[config.mk]
export PLATFORM = ihp-sg13g2
export DESIGN_NAME = regfile_dump_unit
export DESIGN_NICKNAME = d
export VERILOG_FILES = /design/src/rtl/regfile_dump_unit.sv
export SDC_FILE = /design/constraint.sdc
export NUM_CORES = 2
export LEC_CHECK = 0
export BUFFER_PORTS_ARGS = -buffer_cell sg13g2_buf_1
export CAP_MARGIN = 20
export CORE_MARGIN = 24
export CORE_UTILIZATION = 35
export CTS_CLUSTER_DIAMETER = 150
export CTS_CLUSTER_SIZE = 8
export DETAILED_ROUTE_END_ITERATION = 12
export GPL_ROUTABILITY_DRIVEN = 0
export HOLD_SLACK_MARGIN = 0.06
export PLACE_DENSITY = 0.58
export RECOVER_POWER = 100
export SLEW_MARGIN = 20
export SYNTH_ARGS = -nofsm -noshare
export SYNTH_HDL_FRONTEND = slang
export SYNTH_SLANG_ARGS = --single-unit
[constraint.sdc]
create_clock -name clk -period 6.75 [get_ports clk]
set_input_delay 0 -clock clk [delete_from_list [all_inputs] [get_ports clk]]
set_output_delay 0 -clock clk [all_outputs]
set_load 0.01 [all_outputs]
[src/rtl/regfile_dump_unit.sv]
// regfile_dump_unit: snapshots a flat register file and streams
// (index, value) pairs over valid/ready, either in full or changed-only.
//
// Ports:
//   clk, rst          clock, synchronous active-high reset
//   regfile_flat      register i at [i*DATA_WIDTH +: DATA_WIDTH]
//   start, diff_mode  dump request (IDLE only) and its mode (1 = diff)
//   out_valid/ready   entry handshake; out_idx/out_data carry the entry
//   busy, done        busy in SCAN/DONE, one-cycle done pulse at the end
//   emit_count        entries emitted by the last completed dump
module regfile_dump_unit #(
    parameter int DATA_WIDTH = 32,
    parameter int NUM_REGS   = 32,
    parameter int SKIP_ZERO  = 1,
    parameter int IDX_WIDTH  = $clog2(NUM_REGS)
) (
    input  logic                           clk,
    input  logic                           rst,
    input  logic [NUM_REGS*DATA_WIDTH-1:0] regfile_flat,
    input  logic                           start,
    input  logic                           diff_mode,
    output logic                           out_valid,
    input  logic                           out_ready,
    output logic [IDX_WIDTH-1:0]           out_idx,
    output logic [DATA_WIDTH-1:0]          out_data,
    output logic                           busy,
    output logic                           done,
    output logic [IDX_WIDTH:0]             emit_count
);

    typedef enum logic [1:0] {
        S_IDLE,
        S_SCAN,
        S_DONE
    } state_t;

    localparam logic [IDX_WIDTH-1:0] LP_FIRST =
        (SKIP_ZERO != 0) ? IDX_WIDTH'(1) : '0;
    localparam logic [IDX_WIDTH-1:0] LP_LAST =
        IDX_WIDTH'(NUM_REGS - 1);

    state_t                  r_state;
    state_t                  w_next;
    logic [DATA_WIDTH-1:0]   r_snap [NUM_REGS];
    logic [DATA_WIDTH-1:0]   r_prev [NUM_REGS];
    logic                    r_mode;
    logic [IDX_WIDTH-1:0]    r_ptr;
    logic [IDX_WIDTH:0]      r_cnt;
    logic [IDX_WIDTH:0]      r_emit_count;

    logic                    w_start_ok;
    logic                    w_elig;
    logic                    w_fire;
    logic                    w_step;
    logic                    w_last;

    // Full dump emits every entry; diff dump only entries that changed
    // between the previous snapshot and this one.
    assign w_elig     = !r_mode || (r_snap[r_ptr] != r_prev[r_ptr]);
    assign w_start_ok = (r_state == S_IDLE) && start;
    assign w_fire     = out_valid && out_ready;
    // An ineligible entry is skipped in one cycle; an eligible entry
    // is held until the consumer takes it.
    assign w_step     = (r_state == S_SCAN) && (!w_elig || out_ready);
    assign w_last     = (r_ptr == LP_LAST);

    // State register
    always_ff @(posedge clk) begin
        if (rst) begin
            r_state <= S_IDLE;
        end else begin
            r_state <= w_next;
        end
    end

    // Next-state logic
    always_comb begin
        w_next = r_state;
        unique case (r_state)
            S_IDLE: begin
                if (start) begin
                    w_next = S_SCAN;
                end
            end
            S_SCAN: begin
                if (w_step && w_last) begin
                    w_next = S_DONE;
                end
            end
            S_DONE: begin
                w_next = S_IDLE;
            end
            default: begin
                w_next = S_IDLE;
            end
        endcase
    end

    // Output logic
    always_comb begin
        out_valid = 1'b0;
        busy      = 1'b0;
        done      = 1'b0;
        unique case (r_state)
            S_IDLE: begin
                out_valid = 1'b0;
            end
            S_SCAN: begin
                out_valid = w_elig;
                busy      = 1'b1;
            end
            S_DONE: begin
                busy = 1'b1;
                done = 1'b1;
            end
            default: begin
                out_valid = 1'b0;
            end
        endcase
    end

    assign out_idx    = r_ptr;
    assign out_data   = r_snap[r_ptr];
    assign emit_count = r_emit_count;

    // Snapshot storage, scan pointer and counters
    always_ff @(posedge clk) begin
        if (rst) begin
            for (int i = 0; i < NUM_REGS; i++) begin
                r_snap[i] <= '0;
                r_prev[i] <= '0;
            end
            r_mode       <= 1'b0;
            r_ptr        <= '0;
            r_cnt        <= '0;
            r_emit_count <= '0;
        end else begin
            if (w_start_ok) begin
                // Old snapshot becomes the diff reference.
                for (int i = 0; i < NUM_REGS; i++) begin
                    r_prev[i] <= r_snap[i];
                    r_snap[i] <= regfile_flat[i*DATA_WIDTH +: DATA_WIDTH];
                end
                r_mode <= diff_mode;
                r_ptr  <= LP_FIRST;
                r_cnt  <= '0;
            end
            if (w_fire) begin
                r_cnt <= r_cnt + 1'b1;
            end
            if (w_step && !w_last) begin
                r_ptr <= r_ptr + 1'b1;
            end
            if (r_state == S_DONE) begin
                r_emit_count <= r_cnt;
            end
        end
    end

endmodule

Word level (Yosys, flattened, before mapping)
Memories as Yosys holds them, arrays and structs flattened. A register that Yosys moved wholly into a read port is not among the register bits.
Cells that the tools add are included.
{"block": "totals", "ff_bits": 20, "latchBits": 0, "ram_bits": 2048, "romBits": 0, "input_bits": 1029, "output_inout_bits": 46, "elab_cells": 177, "memories": 2}
{"block": "op_classes", "addsub": 2, "n_mul": 0, "div": 0, "magnitude_cmp": 0, "eq_ne": 6, "shift": 0, "n_mux": 83, "bitwise": 64, "n_reduce_logical": 15}
{"memory": "r_prev", "words": 32, "width": 32, "rd": 1, "rd_ports_with_merged_regs": 1, "wr": 32, "line": "45", "text": "logic [DATA_WIDTH-1:0] r_prev [NUM_REGS];"}
{"memory": "r_snap", "words": 32, "width": 32, "rd": 33, "rd_ports_with_merged_regs": 1, "wr": 32, "line": "44", "text": "logic [DATA_WIDTH-1:0] r_snap [NUM_REGS];"}
{"op": "2-to-1 mux 32 bit", "count": 64}
{"op": "OR 1 bit", "count": 64}
{"op": "!= test 32 bit", "count": 1}
{"op": "2-to-1 mux 5 bit", "count": 6}
{"op": "2-to-1 mux 6 bit", "count": 2}
{"op": "2-to-1 mux 1 bit", "count": 8}
{"op": "adder 6 x 1 -> 6 bit, second input constant", "count": 1}
{"op": "adder 5 x 1 -> 5 bit, second input constant", "count": 1}
{"op": "== test 5 bit, second input constant", "count": 1}
{"op": "logical AND 1 bit", "count": 5}
{"op": "2-to-1 mux 2 bit", "count": 2}
{"op": "one-hot mux 2 bit (2 select lines)", "count": 1}
{"op": "nonzero test 2 bit", "count": 2}
{"op": "zero test 1 bit", "count": 3}
{"op": "== test 2 x 1 -> 1 bit, second input constant", "count": 1}
{"op": "== test 2 bit, second input constant", "count": 1}
{"op": "zero test 2 bit", "count": 1}
{"op": "logical OR 1 bit", "count": 2}
{"op": "!= test 2 x 1 -> 1 bit, second input constant", "count": 1}
{"op": "!= test 2 bit, second input constant", "count": 1}
{"op": "AND reduction 2 bit", "count": 1}
{"op": "OR reduction 2 bit", "count": 1}

Longest topological paths before layout
{"block": "logic_depth", "word_depth": 9, "mapped_depth": 17, "mapped_depth_nobuf": 10}

Least setup slack after synthesis
Ideal clock, no wire load.
{"block": "synth_timing", "path_kind": "flip-flop to flip-flop", "from": "register with a tool-made name", "to": "register r_cnt[4]", "setup_time_ps": 122, "arrival_ps": 1999, "required_ps": 6628, "path_slack_ps": 4629, "path_stages_with_launch": 16, "n_path_buf": 6, "period_less_slack_ps": 2121, "path_cell_list": "dfrbpq_1 > buf_16 > buf_16 > buf_16 > buf_8 > mux4_1 > mux4_1 > a221oi_1 > xor2_1 > nand3_1 > nor4_2 > nand4_1 > buf_4 > nand3_1 > buf_8 > mux2_1"}
{"element": "end signal: assignment", "line": "149", "text": "r_cnt <= r_cnt + 1'b1;"}
{"element": "end: declaration", "line": "48", "text": "logic [IDX_WIDTH:0] r_cnt;"}

==> results_dict.tcl <==
set metrics [dict create \
    status "finished with violations" \
    violations "max-fanout violations" \
    grt_first_pass_wirelength_mm 979 \
    detail-route-antenna-nets 0 \
    cp.arrival_ns 5.42 \
    layout-drive-gt1-share 0.0241 \
    tap_cells 0 \
    rsz0062_at_grt "false" \
    overflow 0 \
    grt_usage 0.149 \
    fmax_ghz 0.185 \
    yosys.area.top_type "dfrbpq_1" \
    finClkSkew_ns 0.0263 \
    max_slew_margin 0.637 \
    synth_flop_cell "dfrbpq_1" \
    netlist.area_leader.share 0.536 \
    crit_type "register to output pin" \
    cts_resized 0 \
    clock_path_buffers 4 \
    crit_fanout 8 \
    worstMarginPinSlew_ns 0.909 \
    routed_via_density 6.15 \
    start_kind "register" \
    peakVddDrop_mv 4.92 \
    n_fill_cell 31000 \
    ys_seq_area_frac 0.536 \
    final_max_slew_viol_count 0 \
    syn_area_mm2 0.190 \
    finalHoldViolations 0 \
    yosysUniqueCellTypes 38 \
    die_y_um 784 \
    finalSetupViolCount 0 \
    end_kind "output pin" \
    yosysMostFrequentCell "nand2_1" \
    place_hpwl_mm 613 \
    regToRegSetupSlack_ns 1.38 \
    syn_avg_cell_area_um2 17.5 \
    initial_core_util 0.351 \
    grt_max_degree 17 \
    insertion_delay_ns 0.51 \
    ys_warn_count 1 \
    drcViolationCount 0 \
    synth_common_cells "nand2_1 (4193), a21oi_1 (2085), dfrbpq_1 (2073), buf_1 (743), mux4_1 (391)" \
    fin_worst_hold_slack_ns 0.154 \
    ios 1075 \
    vias 103000 \
    ff2ff_path_depth 16 \
    die-area_mm2 0.615 \
    syn_inst 10800 \
    cts_buffers 329 \
    cts_tree "built" \
    dr.first_iter.drc_count 9117 \
    coreArea_mm2 0.540 \
    maxCapViolations 0 \
    numClockSinks 2073 \
    ys_ff_latch 2073 \
    drv_fanout 4 \
    synthTopCellsByArea "dfrbpq_1 (54%), nand2_1 (16%), a21oi_1 (10%)" \
    holdPathStages 4 \
    grt_pass1_vias 102000 \
    cts.htree.levels 6 \
    rows 194 \
    syn_to_final_growth_pct 38.3 \
    antenna_found_initial 153 \
    power.density_mw_per_mm2 127 \
    die_x_um 784 \
    finalCriticalPeriod_ns 5.42 \
    clk_pin_slew_ns 0.02 \
    hold_path_class "input port to register" \
    dr.pass1.iters 6 \
    fin_nets 17700 \
    critPathRequiredTime_ns 6.75 \
    setup-tns-final_ns 0 \
    p_leak_nw 19000 \
    wl_per_cell_um 44.0 \
    setup.worst_path.end "out_valid" \
    finalWirelength_mm 738 \
    finalCritPeriodShare 0.803 \
    clockRootBuffer "buf_16" \
    port_buffers 1074 \
]
metal layers:
layer | routed length (µm) | vias to the layer above | GRT usage | share of wire
Metal5 | 13700 | - | 0.00823 | 0.019
Metal4 | 58300 | 455 | 0.0178 | 0.079
Metal3 | 348000 | 5025 | 0.255 | 0.47
Metal2 | 318000 | 49400 | 0.319 | 0.43
Metal1 | - | 48200 | - | -
sequential cells by signal, summed over array words and instances (netlist names), named ones only:
| signal | flops |
|---|---|
| r_cnt | 6 |
| r_prev | 1024 |
| emit_count | 6 |
| r_state | 2 |
| out_idx | 5 |
| r_snap | 1024 |
| r_mode | 1 |
kinds of logic after synthesis:
group           count (synthesis)  share of synthesized area
flops                        2073                      0.536
compound gates               2287                      0.111
other cells                     1                  0.0000383
mux                           743                      0.112
xor+xnor                       34                    0.00260
buf+inv                       986                     0.0545
simple gates                 4688                      0.184
repair_timing:
action,CTS,global route
setup buffers,0,0
hold buffers,1990,3
endpoints found under the setup margin,0,0
hold endpoints to repair,1059,3
cell type report:
type | instances | area, µm² | share of cell area
clock buffer | 390 | 17700 | 0.0675
tie | 2073 | 15000 | 0.0574
antenna | 54 | 294 | 0.00112
inverter | 21 | 125 | 0.000477
multi-input combinational | 7752 | 77600 | 0.296
sequential | 2073 | 102000 | 0.387
clock inverter | 1 | 5.44 | 0.0000208
timing repair buffer | 4381 | 49900 | 0.190
where the power goes:
part           total [mW]  switching [mW]  internal, mW
sequential           17.7           0.404          17.3
combinational        3.05            1.68          1.36
clock                12.7            4.26          8.38
total                33.4            6.35          27.0
per-stage QoR:
step	worst slack, ns	total power, mW	std cells	utilization	cell area [µm²]
2_1_floorplan	4.63	18.9	12900	-	205000
3_3_place_gp	1.82	20.0	14300	0.392	212000
3_5_place_dp	1.71	20.0	14300	0.392	212000
4_1_cts	1.44	33.2	16700	0.485	262000
5_1_grt	1.01	34.0	16700	0.486	262000
6_report	1.33	33.4	16700	0.486	262000
worst min path at each step:
stage / startpoint / slack, ns / end
after floorplan: diff_mode / 0.11 / r_mode
after global placement: regfile_flat[254] / 0.17 / r_snap[7][30]
after detailed placement: regfile_flat[231] / 0.17 / r_snap[7][7]
after CTS: regfile_flat[275] / 0.06 / r_snap[8][19]
after global routing: regfile_flat[401] / 0.06 / r_snap[12][17]
final: regfile_flat[854] / 0.15 / r_snap[26][22]
layout by cell type, fill, tap and decap left out, drive strengths merged, types with 22 or more instances in the layout:
cell / instances
nand2b: 56
tiehi: 2073
a21oi: 2087
nor4: 64
mux2: 352
dlygate4sd3: 1993
a22oi: 50
dfrbpq: 2073
inv: 22
nand2: 4195
mux4: 391
nand3: 29
nor2: 223
buf: 2778
antennanp: 54
nor3: 41
o21ai: 113
a221oi: 28
critical path, cell delays in order (launching register included):
cell      delay (ns)
dfrbpq_1        0.41
buf_1           0.37
buf_1           0.31
buf_1           0.25
buf_1           0.36
nand2b_1        0.32
buf_1           0.34
buf_1           0.30
nor2_1          0.11
or4_1           0.20
and4_1          0.26
xor2_1          0.14
nand4_1         0.17
nor4_1          0.28
nand4_1         0.75
and2_1          0.25
buf_1           0.10
Power figures use the tool's default switching activity.
